--- src/rtl/coproc_arb_pkg.sv ---
// rtl/coproc_arb_pkg.sv - shared state type, requester indices and default widths for the coprocessor bus arbiter
package coproc_arb_pkg;

    typedef enum logic [1:0] {
        IDLE = 2'd0,
        CMD  = 2'd1,
        RESP = 2'd2
    } arb_state_t;

    localparam logic REQ_SPI = 1'b0;
    localparam logic REQ_CPU = 1'b1;

    localparam int DEF_AW          = 16;
    localparam int DEF_DW          = 32;
    localparam int DEF_TIMEOUT_CYC = 1024;

endpackage

--- src/rtl/coproc_arb_rr.sv ---
// rtl/coproc_arb_rr.sv - combinational two-way round-robin picker with lock override
module coproc_arb_rr
    import coproc_arb_pkg::*;
(
    input  logic [1:0] req,
    input  logic       last,
    input  logic       lock,
    input  logic       lock_owner,
    output logic       gnt_valid,
    output logic       gnt_idx
);

    logic [1:0] eligible;

    always_comb begin
        eligible = req;
        // An active lock masks the other requester out entirely
        if (lock) begin
            eligible = req & ((lock_owner == REQ_CPU) ? 2'b10 : 2'b01);
        end
        gnt_valid = |eligible;
        gnt_idx   = (eligible == 2'b11) ? ~last : eligible[1];
    end

endmodule

--- src/rtl/coproc_bus_arbiter.sv ---
// rtl/coproc_bus_arbiter.sv - shares one coprocessor slave between SPI bridge and CPU; optional watchdog via COPROC_ARB_TIMEOUT_EN
module coproc_bus_arbiter
    import coproc_arb_pkg::*;
#(
    parameter int AW          = DEF_AW,
    parameter int DW          = DEF_DW,
    parameter int TIMEOUT_CYC = DEF_TIMEOUT_CYC
) (
    input  logic            i_clk,
    input  logic            i_clr_n,
    input  logic [1:0]      i_req,
    input  logic [1:0]      i_we,
    input  logic [2*AW-1:0] i_addr,
    input  logic [2*DW-1:0] i_wdata,
    input  logic [1:0]      i_lock,
    output logic [1:0]      o_ack,
    output logic [1:0]      o_rvalid,
    output logic [1:0]      o_err,
    output logic [DW-1:0]   o_rdata,
    output logic            o_m_valid,
    output logic            o_m_we,
    output logic [AW-1:0]   o_m_addr,
    output logic [DW-1:0]   o_m_wdata,
    input  logic            i_m_ready,
    input  logic            i_m_rvalid,
    input  logic [DW-1:0]   i_m_rdata,
    output logic            o_owner,
    output logic            o_busy
);

    arb_state_t state, state_nx;
    logic       last, lock_flag;
    logic       gnt_valid, gnt_idx, grant;
    logic       expired, timeout;
    logic       rdata_ld, rdata_clr;
    logic [1:0] ack_nx, rvalid_nx, err_nx;

    coproc_arb_rr u_rr (
        .req        (i_req),
        .last       (last),
        .lock       (lock_flag & i_lock[o_owner]),
        .lock_owner (o_owner),
        .gnt_valid  (gnt_valid),
        .gnt_idx    (gnt_idx)
    );

`ifdef COPROC_ARB_TIMEOUT_EN
    localparam int CW = $clog2(TIMEOUT_CYC + 1);
    logic [CW-1:0] wait_cnt;

    // Restarts on every entry to CMD or RESP, so each phase gets its own budget
    always_ff @(posedge i_clk or negedge i_clr_n) begin
        if (!i_clr_n) begin
            wait_cnt <= '0;
        end else if (state == IDLE || state_nx != state) begin
            wait_cnt <= '0;
        end else begin
            wait_cnt <= wait_cnt + CW'(1);
        end
    end

    assign expired = (wait_cnt == CW'(TIMEOUT_CYC - 1));
`else
    logic unused_timeout_cfg;
    assign unused_timeout_cfg = ^TIMEOUT_CYC;
    assign expired            = 1'b0;
`endif

    always_ff @(posedge i_clk or negedge i_clr_n) begin
        if (!i_clr_n) begin
            state <= IDLE;
        end else begin
            state <= state_nx;
        end
    end

    always_comb begin
        state_nx  = state;
        grant     = 1'b0;
        ack_nx    = 2'b00;
        rvalid_nx = 2'b00;
        err_nx    = 2'b00;
        rdata_ld  = 1'b0;
        rdata_clr = 1'b0;
        case (state)
            IDLE: begin
                if (gnt_valid) begin
                    grant    = 1'b1;
                    state_nx = CMD;
                end
            end
            CMD: begin
                if (i_m_ready) begin
                    ack_nx[o_owner] = 1'b1;
                    state_nx        = o_m_we ? IDLE : RESP;
                end else if (expired) begin
                    ack_nx[o_owner] = 1'b1;
                    err_nx[o_owner] = 1'b1;
                    state_nx        = IDLE;
                end
            end
            RESP: begin
                if (i_m_rvalid) begin
                    rvalid_nx[o_owner] = 1'b1;
                    rdata_ld           = 1'b1;
                    state_nx           = IDLE;
                end else if (expired) begin
                    rvalid_nx[o_owner] = 1'b1;
                    err_nx[o_owner]    = 1'b1;
                    rdata_clr          = 1'b1;
                    state_nx           = IDLE;
                end
            end
            default: state_nx = IDLE;
        endcase
    end

    assign timeout = |err_nx;

    always_ff @(posedge i_clk or negedge i_clr_n) begin
        if (!i_clr_n) begin
            o_ack     <= 2'b00;
            o_rvalid  <= 2'b00;
            o_err     <= 2'b00;
            o_rdata   <= '0;
            o_m_we    <= 1'b0;
            o_m_addr  <= '0;
            o_m_wdata <= '0;
            o_owner   <= REQ_SPI;
            last      <= REQ_CPU;
            lock_flag <= 1'b0;
        end else begin
            o_ack    <= ack_nx;
            o_rvalid <= rvalid_nx;
            o_err    <= err_nx;
            if (grant) begin
                o_m_we    <= i_we[gnt_idx];
                o_m_addr  <= gnt_idx ? i_addr[2*AW-1:AW] : i_addr[AW-1:0];
                o_m_wdata <= gnt_idx ? i_wdata[2*DW-1:DW] : i_wdata[DW-1:0];
                o_owner   <= gnt_idx;
                last      <= gnt_idx;
                lock_flag <= i_lock[gnt_idx];
            end else if (timeout || (state == IDLE && !i_lock[o_owner])) begin
                lock_flag <= 1'b0;
            end
            if (rdata_ld) begin
                o_rdata <= i_m_rdata;
            end else if (rdata_clr) begin
                o_rdata <= '0;
            end
        end
    end

    assign o_m_valid = (state == CMD);
    assign o_busy    = (state != IDLE);

endmodule

--- config.mk ---
export PLATFORM = asap7
export DESIGN_NAME = coproc_bus_arbiter
export DESIGN_NICKNAME = d
export VERILOG_FILES = /design/src/rtl/coproc_arb_pkg.sv /design/src/rtl/coproc_arb_rr.sv /design/src/rtl/coproc_bus_arbiter.sv
export SDC_FILE = /design/constraint.sdc
export NUM_CORES = 1
export LEC_CHECK = 0
export ABC_AREA = 1
export BUFFER_PORTS_ARGS = -buffer_cell BUFx2_ASAP7_75t_R
export CAP_MARGIN = 10
export CORE_ASPECT_RATIO = 1.75
export CORE_MARGIN = 1
export CORE_UTILIZATION = 50
export CORNER = WC
export CTS_CLUSTER_DIAMETER = 10
export CTS_CLUSTER_SIZE = 40
export DETAILED_ROUTE_END_ITERATION = 10
export GPL_ROUTABILITY_DRIVEN = 0
export PLACE_DENSITY = 0.82
export RECOVER_POWER = 100
export SYNTH_ARGS = -nofsm -noshare
export SYNTH_HDL_FRONTEND = slang
export SYNTH_SLANG_ARGS = --single-unit
--- constraint.sdc ---
# times in ps, capacitances in fF
create_clock -name i_clk -period 430 [get_ports i_clk]
set_clock_uncertainty 15 [all_clocks]
set_input_delay 0 -clock i_clk [delete_from_list [all_inputs] [get_ports i_clk]]
set_output_delay 0 -clock i_clk [all_outputs]
set_load 0.5 [all_outputs]
== Yosys cells after proc, flatten, opt, wreduce, memory -nomap -nowiden ==
Cells that the tools add are included.
W data, S select, Z words.

* Register bits: 90
* Input port bits: 138
* Logic and storage cells: 59

* Magnitude comparators: 3
* Equal/unequal tests: 6
* Muxes and demuxes: 29
* Bitwise operators: 3
* Reductions and logical operators: 8

{| class="wikitable"
|+ Operator list
! kind !! count
|-
| $mux W32 || 2
|-
| $mux W2 || 10
|-
| $mux W16 || 1
|-
| $mux W1 || 14
|-
| $pmux W2 S3 || 1
|-
| $eq A2 B2 Y1 const B || 2
|-
| $lt A1 B2 Y1 const B || 2
|-
| $ne A2 B2 Y1 const B || 2
|-
| $reduce_bool A2 Y1 || 2
|-
| $reduce_and A3 Y1 || 1
|-
| $and A2 B2 Y2 || 1
|-
| $eq A2 B1 Y1 const B || 1
|-
| $logic_and A1 B1 Y1 || 2
|-
| $logic_not A2 Y1 || 1
|-
| $ne A2 B1 Y1 const B || 1
|-
| $reduce_or A2 Y1 || 1
|-
| $and A1 B1 Y1 || 1
|-
| $demux W1 S1 || 1
|-
| $ge A1 B1 Y1 const B || 1
|-
| $logic_not A1 Y1 || 1
|-
| $not A1 Y1 || 1
|}

== Logic depth before layout (Yosys ltp) ==
Gate-level depths: netlist (run 1).

* Depth in word-level cells: 9
* Gate-level depth with buffers: 9

== Modules after synthesis ==
Synthesis (run 1) repeated with hierarchy kept, for this count alone.

* Cells, all modules: 546
* Area, all modules: 73.162 um^2

{| class="wikitable"
|+ By module, submodules not included
! module !! instances !! cells each !! area each (um^2) !! seq. area each (um^2)
|-
| coproc_bus_arbiter || 1 || 539 || 72.521 || 34.117
|-
| coproc_arb_rr || 1 || 7 || 0.642 || 0.000
|}

== Least setup slack after synthesis (run 1) ==
No wires, ideal clock.

* Path type: register to register
* Start point: register lock_flag
* End point: register lock_flag
* Setup time: 36.6 ps
* Arrival: 322.7 ps
* Required time: 378.4 ps
* Slack: 55.7 ps
* Cell stages (with the launch flop): 7
* Buffers on the path: 1
* Clock period less this slack: 374.3 ps
* Cells stage by stage: DFFASRHQNx1 > INVx1 > AOI21x1 > OAI21x1 > BUFx2 > AOI21x1 > AOI21x1

* Word-level cells in the longest chain between the ends: 7
* Elaborated cells on any way between the ends: 11

{| class="wikitable"
|+ Ends and longest elaborated chain
! what !! line !! RTL
|-
| from (decl) || coproc_bus_arbiter.sv:32 || <nowiki>logic last, lock_flag;</nowiki>
|-
| from (signal assigned) || coproc_bus_arbiter.sv:142 || <nowiki>lock_flag <= i_lock[gnt_idx];</nowiki>
|-
| $and A1 B1 Y1 (*) || coproc_bus_arbiter.sv:41 || <nowiki>.lock (lock_flag & i_lock[o_owner]),</nowiki>
|-
| $mux W2 (*) || coproc_arb_rr.sv:18 || <nowiki>if (lock) begin</nowiki>
|-
| $eq A2 B2 Y1 || coproc_arb_rr.sv:22 || <nowiki>gnt_idx = (eligible == 2'b11) ? ~last : eligible[1];</nowiki>
|-
| $mux W1 || coproc_arb_rr.sv:22 ||
|-
| $mux W1 (not written as such) (2 in a row) || coproc_bus_arbiter.sv:142 ||
|-
| $mux W1 || coproc_bus_arbiter.sv:136 || <nowiki>if (grant) begin</nowiki>
|}

Mark *: on every way between the ends. The rest lies on a longest branch, timed or not. The select of a mux whose other input is x is not followed.
A chain may end at the register's enable or synchronous reset.

== Worst setup path in the final report (run 1) ==
* Start point: register o_owner
* End point: register o_m_wdata[15]

* Word-level cells in the longest chain between the ends: 7
* Elaborated cells on any way between the ends: 12

{| class="wikitable"
|+ Ends and longest elaborated chain
! what !! line !! RTL
|-
| from (decl) || coproc_bus_arbiter.sv:27 || <nowiki>output logic o_owner,</nowiki>
|-
| from (signal assigned) || coproc_bus_arbiter.sv:140 || <nowiki>o_owner <= gnt_idx;</nowiki>
|-
| $mux W1 (not written as such) (2 in a row) || coproc_bus_arbiter.sv:41 ||
|-
| $and A1 B1 Y1 || coproc_bus_arbiter.sv:41 ||
|-
| $mux W2 (*) || coproc_arb_rr.sv:18 ||
|-
| $eq A2 B2 Y1 / $reduce_or A2 Y1 (equally long branches) || coproc_arb_rr.sv:22, coproc_arb_rr.sv:21 ||
|-
| $mux W1 (on tied branches) || coproc_arb_rr.sv:22, coproc_bus_arbiter.sv:87 ||
|-
| $mux W32 / $mux W1 (equally long branches) || coproc_bus_arbiter.sv:139, coproc_bus_arbiter.sv:85 ||
|-
| to (signal assigned) || coproc_bus_arbiter.sv:139 || <nowiki>o_m_wdata <= gnt_idx ? i_wdata[2*DW-1:DW] : i_wdata[DW-1:0];</nowiki>
|-
| to (decl) || coproc_bus_arbiter.sv:23 || <nowiki>output logic [DW-1:0] o_m_wdata,</nowiki>
|}

Marks and branches as above.

==> reports/summary.txt, run 1 <==
Max clock buf depth - 2
GR Overflow Total - 0
DR vias - 8212
Net count, final - 1379
most instantiated library cell after synthesis - OAI21x1
hpwl dp - 1.31 mm
Area contributors post-synth - DFFASRHQNx1 (48%), OAI21x1 (17%), NOR2x1 (11%)
number of synthesized register bits - 90
Layout area overhead - 77.1%
ys async rst share - 100%
final core occ - 90.8%
filler cell count - 423
Via density - 6.04
max_cap viols - 0
Slew Limit Fails - 49
mapped cell area - 70.8 um^2
minimum clock period - 430 ps
sink of the worst hold path - o_m_addr[7]
HP Start - i_addr[23]
crit path capture type - flip-flop
largest fanout on the critical path - 23
cell taking the most area after synthesis - DFFASRHQNx1
top cell type's share of synthesized area - 48.2%
Worst EP arrival - 477 ps
Reg-to-Reg End - o_m_wdata[15]
Post-synth top cells - OAI21x1 (104), INVx1 (94), DFFASRHQNx1 (90)
share of cells above drive strength 1 - 55.1%
worst setup margin - -0.0283 ps
Non-Filler Instances - 1360
R2R depth - 7
static leakage - 1.23 uW
largest net degree at the start of global routing - 49
TritonCTS Buffers - 9
final WL - 2.77 mm
Slew HR - -4.32%
Reg clk slew, reported paths - 52 ps
router iterations before antenna repair - 4
post-layout power - 1220 uW
Yosys warning count - 1
CTS tree - built
Worst EP required - 477 ps
antenna fix cells - 0
CP startpoint kind - flip-flop
Die X - 11.0 um
All-Layer GR Usage - 12.4%
Mean Syn Cell Area - 0.139 um^2
first-pass GRT wire length - 3.15 mm
root buffer cell - BUFx4
WHS - -35.6 ps
drt drc - 0
Slew @ Worst Pin - 334 ps
Yosys cell types - 17
# IOs - 228
placed insts - 924
Pwr Density - 9700 nW/um^2
Port Buffers - 225
status - complete, but fails checks
R2R Setup Slk - -0.03 ps
chip height - 17.7 um
R2R Path Start - o_owner
Setup violations, final - 1
Hold Path Class - in -> reg
die area - 195 um^2
final hold vios - 49
Core ar. - 138 um^2
post-route ant nets - 0
failing checks - negative hold slack, max-slew violations, negative setup slack
ys flop type - DFFASRHQNx1
fmax - 2.33 GHz
num rows - 57
CP Class - reg -> reg
Worst Hold Depth - 5
Initial Util - 51.3%
H-tree Lvls - 3
Clk Latency, worst-skew pair - 96 ps
CTS sink cnt - 90
Post-Route Setup TNS - -0.0283 ps
Cells after Synth - 510
Tcrit/Tclk final - 100%
worst IR drop on VDD - 3560 uV
DRT iter0 DRCs - 173
Routed wire per std cell - 2.03 um
vias in the first global route - 6721
register area share after synthesis - 48.2%
placed cells by master (no fill, tap or decap), types with 2 or more instances in the layout:
master,instances
BUFx2,650
OAI21x1,104
INVx1,94
DFFASRHQNx1,90
TIEHIx1,90
NOR2x1,85
NAND2x1,52
AO21x1,33
BUFx4,10
AOI21x1,6
AND2x2,5
BUFx6f,4
AND3x1,3
BUFx3,3
INVx4,2
TIELOx1,2
INVx6,2
BUFx5,2
cell families (layout without fill, tap and decap cells):
family,after synthesis,after routing,synth area share [%]
simple gates,147,147,18.3
buf+inv,127,773,11.0
compound gates,144,144,22.4
other cells,2,92,0.124
flops,90,90,48.2
flip-flops by register name (all words and copies together), names as in the netlist:
name	cells
o_rdata	32
o_m_wdata	32
o_ack	2
o_m_addr	16
last	1
o_owner	1
o_rvalid	2
lock_flag	1
state	2
o_m_we	1
power by group:
| group | switching [uW] | internal [uW] |
|---|---|---|
| clock network | 76.9 | 44.6 |
| registers | 53.3 | 336 |
| logic | 376 | 328 |
cell type report:
| class | instances | area (um^2) | share of cell area, % |
|---|---|---|---|
| Timing Repair Buffer | 662 | 48.9 | 39.0 |
| Sequential cell | 90 | 34.1 | 27.2 |
| Multi-Input combinational cell | 291 | 28.8 | 23.0 |
| Inverter | 95 | 4.20 | 3.35 |
| Tie cell | 92 | 4.02 | 3.21 |
| Tap cell | 114 | 3.32 | 2.65 |
| Clock buffer | 10 | 1.09 | 0.872 |
| Clock inverter | 6 | 0.919 | 0.733 |
critical path, stage by stage (launching register included):
cell,delay (ps)
DFFASRHQNx1,100
BUFx6f,40
NAND2x1,28
OAI21x1,27
AOI21x1,34
BUFx5,82
OAI21x1,39
OAI21x1,28
metal layers:
layer | vias up | wire length [um] | share of wire [%] | global-route usage, %
M3 | 916 | 1510 | 55 | 27.1
M6 | 0 | 0 | 0 | 0
M7 | - | 0 | 0 | 0
M1 | 2924 | - | - | -
M2 | 4178 | 681 | 25 | 23.4
M4 | 194 | 369 | 13 | 4.45
M5 | 0 | 206 | 7.5 | 5.48
metrics by stage:
stage	instance area (um^2)	setup slack, ps	hold slack [ps]
after global placement	92.7	7.95	21.6
after floorplan	74.7	55.7	-57.8
after CTS	109	12.4	-88.1
after detailed placement	92.7	-6.36	21.9
final	125	-0.0283	-35.6
after global routing	125	-9.36	-36.6
timing repair:
action                     in CTS  in global routing
hold endpoints to repair      136                178
setup buffers                   1                  0
hold buffers                  191                228
setup endpoints to repair      35                 28
worst max-delay path by stage:
| stage | start | endpoint | slack [ps] | cells past startpoint |
|---|---|---|---|---|
| after floorplan | lock_flag | lock_flag | 56 | 6 |
| after global placement | o_owner | o_owner | 8 | 6 |
| after detailed placement | o_owner | o_owner | -6 | 6 |
| after global routing | o_owner | o_m_wdata[15] | -9 | 7 |
| after CTS | o_owner | o_m_wdata[23] | 12 | 9 |
| final | o_owner | o_m_wdata[15] | -0.03 | 7 |
Note: power is estimated with default switching activity, not from simulation.
==> run 2: changes to the inputs <==
--- a/config.mk
+++ b/config.mk
@@ -18,6 +18,7 @@
 export GPL_ROUTABILITY_DRIVEN = 0
 export PLACE_DENSITY = 0.82
 export RECOVER_POWER = 100
+export SETUP_SLACK_MARGIN = 2.0
 export SYNTH_ARGS = -nofsm -noshare
 export SYNTH_HDL_FRONTEND = slang
 export SYNTH_SLANG_ARGS = --single-unit
==> reports/summary.txt, run 2 (synthesis gave the netlist of run 1 again) <==
Pwr Density - 9660 nW/um^2
placed insts - 924
# IOs - 228
Slew Limit Fails - 49
CTS tree - built
Worst EP required - 482 ps
CP Class - reg -> reg
Setup WS pre-CTS - -6.36 ps
CP startpoint kind - flip-flop
Post-Route Setup TNS - 0 ps
crit path capture type - flip-flop
Core ar. - 138 um^2
worst IR drop on VDD - 3760 uV
commonest cells after routing, fill and taps aside - BUFx2 (650), OAI21x1 (104), INVx1 (94)
Tcrit/Tclk final - 98.8%
CP max-delay cell - DFFASRHQNx1
minimum clock period - 425 ps
Top cell by count, worst path - OAI21x1
Reg clk slew, reported paths - 48 ps
TritonCTS Buffers - 9
DRT iter0 DRCs - 175
CP cell instances - BUFx6f > INVx4 > NAND2x2 > OAI21x1 > OAI21x1 > BUFx10 > NOR2x1 > BUFx2 > OAI21x1
R2R Setup Slk - 5 ps
largest fanout on the critical path - 28
status - complete, but fails checks
Port Buffers - 225
vias in the first global route - 6729
filler cell count - 420
fmax - 2.35 GHz
Non-Filler Instances - 1360
Net count, final - 1379
hpwl dp - 1.31 mm
die area - 195 um^2
post-route ant nets - 0
antenna fix cells - 0
root buffer cell - BUFx4
final core occ - 90.9%
share of cells above drive strength 1 - 55.1%
Initial Util - 51.3%
Slew HR - -6.77%
Max clock buf depth - 2
All-Layer GR Usage - 12.4%
Hold Path Class - in -> reg
final hold vios - 50
worst setup margin - 5.29 ps
static leakage - 1.23 uW
Clk Latency, worst-skew pair - 95 ps
Via density - 5.97
DR vias - 8114
H-tree Lvls - 3
num rows - 57
failing checks - negative hold slack, max-slew violations
commonest non-fill, non-tap cell in the layout - BUFx2
largest net degree at the start of global routing - 49
Routed wire per std cell - 1.97 um
Top Registers - o_m_wdata (32), o_rdata (32), o_m_addr (16)
Worst EP arrival - 477 ps
drt drc - 0
WHS - -31.9 ps
max_cap viols - 0
Slew @ Worst Pin - 342 ps
router iterations before antenna repair - 4
GR Overflow Total - 0
Layout area overhead - 77.2%
final WL - 2.68 mm
Setup violations, final - 0
first-pass GRT wire length - 3.14 mm
CTS sink cnt - 90
chip height - 17.7 um
Die X - 11.0 um
Crit path largest cell delay - 94 ps
## run 2: cell count changes in the layout (fill, tap and decap cells not counted)
cell / before / now
BUFx5: 2 / 1
BUFx6f: 4 / 6
BUFx3: 3 / 2
BUFx4f: 1 / 0
BUFx4: 10 / 11
## run 2: final timing paths
path | from | endpoint | depth (start not counted)
setup / recovery | o_owner | o_m_wdata[17] | 9
hold / removal | i_addr[23] | o_m_addr[7] | 5
setup reg to reg | o_owner | o_m_wdata[17] | 9
hold reg to reg | last | last | 1
max in group asynchronous | i_clr_n | last | 6
min in group asynchronous | i_clr_n | o_m_wdata[1] | 6
## run 2: per-stage QoR
step	area (um^2)	power (uW)	hold slack (ps)
floorplan	74.7	802	-57.8
global placement	92.7	947	21.6
detailed placement	92.7	960	21.9
CTS	109	1140	-88.1
global route	125	1250	-33.8
finish	125	1210	-31.9
## run 2: where the power goes
| group | total [uW] | internal (uW) | switching, uW |
|---|---|---|---|
| sequential | 389 | 336 | 52.2 |
| combinational | 701 | 328 | 373 |
| clock | 121 | 44.6 | 76.1 |
## run 2: what timing repair did
item | 4_1_cts | 5_1_grt
setup buffers | 1 | 0
endpoints found under the hold margin | 136 | 177
hold buffers | 191 | 228
setup endpoints to repair | 46 | 37
gates cloned | 0 | 0
## run 2: worst max-delay path, delay by kind of cell (launching register included)
kind | cells | cell delay (ps)
AOI/OAI and AO/OA | 3 | 72
DFF | 1 | 94
and+or+nand+nor | 2 | 48
buffers and inverters | 4 | 145
## run 2: final cells by class
class	instances	area [um^2]	share of cell area (%)
tie	92	4.02	3.21
tap	114	3.32	2.65
clock buffer	10	1.09	0.872
multi-input combinational	291	28.8	22.9
clock inverter	6	0.919	0.732
sequential	90	34.1	27.2
inverter	95	4.20	3.35
timing repair buffer	662	49.0	39.0
## run 2: routing by layer
metal  wire length (um)  vias to the layer above  track usage [%]
M1                    -                     2924                -
M2                  690                     4146             23.7
M3                 1410                      850             26.8
M4                  364                      194             4.20
M5                  208                        0             5.60
M6                    0                        0                0
M7                    0                        -                0
==> run 3: changes to the inputs <==
--- a/config.mk
+++ b/config.mk
@@ -5,7 +5,6 @@
 export SDC_FILE = /design/constraint.sdc
 export NUM_CORES = 1
 export LEC_CHECK = 0
-export ABC_AREA = 1
 export BUFFER_PORTS_ARGS = -buffer_cell BUFx2_ASAP7_75t_R
 export CAP_MARGIN = 10
 export CORE_ASPECT_RATIO = 1.75
==> constraint.sdc (replaced) <==
# times in ps, capacitances in fF
create_clock -name i_clk -period 490 [get_ports i_clk]
set_clock_uncertainty 15 [all_clocks]
set_input_delay 0 -clock i_clk [delete_from_list [all_inputs] [get_ports i_clk]]
set_output_delay 0 -clock i_clk [all_outputs]
set_load 0.5 [all_outputs]
==> reports/summary.txt, run 3 <==
drt drc - 0
die area - 195 um^2
largest fanout on the critical path - 28
Yosys warning count - 1
Slew @ Worst Pin - 359 ps
Hold Path Class - in -> reg
max_cap viols - 0
WHS - 8.47 ps
top cell type's share of synthesized area - 48.1%
Post-CTS Setup Inserts - 0
Finished Cell Area - 115 um^2
Reg clk slew, reported paths - 45 ps
H-tree Lvls - 3
commonest cells after routing, fill and taps aside - BUFx2 (575), OR4x1 (100), INVx1 (91)
Mean Syn Cell Area - 0.137 um^2
Initial Util - 50.5%
Via density - 6.41
CP Class - reg -> reg
most instantiated library cell after synthesis - OR4x1
final core occ - 82.0%
router iterations before antenna repair - 4
Tcrit/Tclk final - 97.6%
setup repair after global routing missed its margin - no
static leakage - 1.10 uW
TritonCTS Buffers - 9
GR Overflow Total - 0
largest net degree at the start of global routing - 65
final WL - 2.40 mm
cell taking the most area after synthesis - DFFASRHQNx1
Slew HR - -12.2%
dpl cell area - 87.7 um^2
CTS tree - built
Clk Latency, worst-skew pair - 95 ps
Crit path largest cell delay - 116 ps
Port Buffers - 225
minimum clock period - 478 ps
status - complete, but fails checks
ys flop type - DFFASRHQNx1
root buffer cell - BUFx4
Net count, final - 1246
Top Registers - o_m_wdata (32), o_rdata (32), o_m_addr (16)
WL M2 - 657 um
Pwr Density - 8550 nW/um^2
hpwl dp - 1.36 mm
Area contributors post-synth - DFFASRHQNx1 (48%), OR4x1 (14%), OA211x2 (8.2%)
Die X - 11.0 um
CP startpoint kind - flip-flop
num rows - 58
largest family of logic cells by synthesized area - simple AND/OR/NAND/NOR gates
Simple-Gate Fraction of Synth Area - 20.0%
ys async rst share - 100%
final hold vios - 0
Setup violations, final - 0
CP max-delay cell - DFFASRHQNx1
highest routing layer actually used - M5
DR vias - 7879
M4 Wirelength - 288 um
# IOs - 228
number of synthesized register bits - 90
failing checks - max-slew violations
adder-cell share of the synthesized area - 0%
worst IR drop on VDD - 3120 uV
Routed wire per std cell - 1.96 um
mapped cell area - 70.9 um^2
post-synthesis compound-gate area fraction - 14.2%
Worst EP required - 564 ps
Worst EP arrival - 553 ps
Yosys cell types - 24
Post-Route Setup TNS - 0 ps
first-pass GRT wire length - 3.21 mm
vias in the first global route - 6678
fmax - 2.09 GHz
share of cells above drive strength 1 - 59.5%
CTS sink cnt - 90
DRT iter0 DRCs - 253
antenna fix cells - 0
post-route ant nets - 0
Core ar. - 140 um^2
commonest non-fill, non-tap cell in the layout - BUFx2
CP cell instances - AND2x4 > AO33x2 > BUFx2 > OR4x1 > OA211x2
Post-synth top cells - OR4x1 (100), INVx1 (91), DFFASRHQNx1 (90)
Slew Limit Fails - 50
chip height - 17.7 um
crit path capture type - flip-flop
All-Layer GR Usage - 12.6%
Max clock buf depth - 2
register area share after synthesis - 48.1%
xor and xnor area share after synthesis - 0%
M3 wire len - 1.30 mm
Layout area overhead - 62.4%
Cells after Synth - 519
==> run 3: cell types whose count changed after synthesis, moves of 3 or more <==
| cell | previous run | this run |
|---|---|---|
| OR4x1 | 0 | 100 |
| OAI21x1 | 104 | 3 |
| AOI21x1 | 6 | 1 |
| OA211x2 | 0 | 50 |
| INVx1 | 94 | 91 |
| BUFx2 | 13 | 37 |
| BUFx3 | 2 | 50 |
| BUFx4f | 0 | 5 |
| NOR2x1 | 85 | 34 |
| BUFx6f | 17 | 5 |
| NAND2x1 | 52 | 2 |
==> run 3: cells by family (layout without fill, tap and decap cells) <==
family | after synthesis | count (layout)
simple gates | 144 | 144
compound gates | 94 | 94
buf+inv | 189 | 693
flops | 90 | 90
other cells | 2 | 92
==> run 3: worst paths after layout <==
kind / startpoint / endpoint / slack (ps) / depth (start not counted)
setup / recovery: o_owner / o_m_wdata[23] / 12 / 5
hold / removal: i_wdata[1] / o_m_wdata[1] / 8 / 5
hold reg to reg: last / last / 82 / 1
setup reg to reg: o_owner / o_m_wdata[23] / 12 / 5
min in group asynchronous: i_clr_n / o_rdata[23] / 86 / 6
max in group asynchronous: i_clr_n / o_rdata[18] / 211 / 7
==> run 3: layout make-up <==
class,count,area [um^2]
clock buffers,11,1.30
clock inverters,5,0.933
fillers,498,25.3
inverters,92,4.04
multi-input cells,238,24.2
flip-flops and latches,90,34.1
well taps,116,3.38
tie cells,92,4.02
repair buffers,585,43.0
==> run 3: critical path: cells and delay by family (launching register included) <==
family	cells	cell delay [ps]
AO/OA/AOI/OAI	2	137
buffers and inverters	1	82
flip-flops	1	116
AND/OR/NAND/NOR	2	120
==> run 3: what timing repair did <==
action	CTS	global route
endpoints found under the setup margin	0	0
hold buffers	178	167
hold endpoints to repair	145	83
==> run 3: power by group <==
group	internal, uW	switching (uW)
logic	290	242
clock network	43.5	62.3
registers	299	44.5
total	633	349
==> run 3: layer usage <==
metal | global-route usage, % | up-vias
M1 | - | 2808
M2 | 24.4 | 4070
M3 | 27.6 | 818
M4 | 3.85 | 183
M5 | 5.69 | 0
M6 | 0 | 0
M7 | 0 | -
==> run 3: through the flow <==
stage,instances,worst slack (ps),power [uW]
floorplan,609,14.8,744
global placement,868,40.0,778
detailed placement,868,26.9,788
CTS,1062,24.2,944
global route,1229,5.55,1010
finish,1229,11.6,983
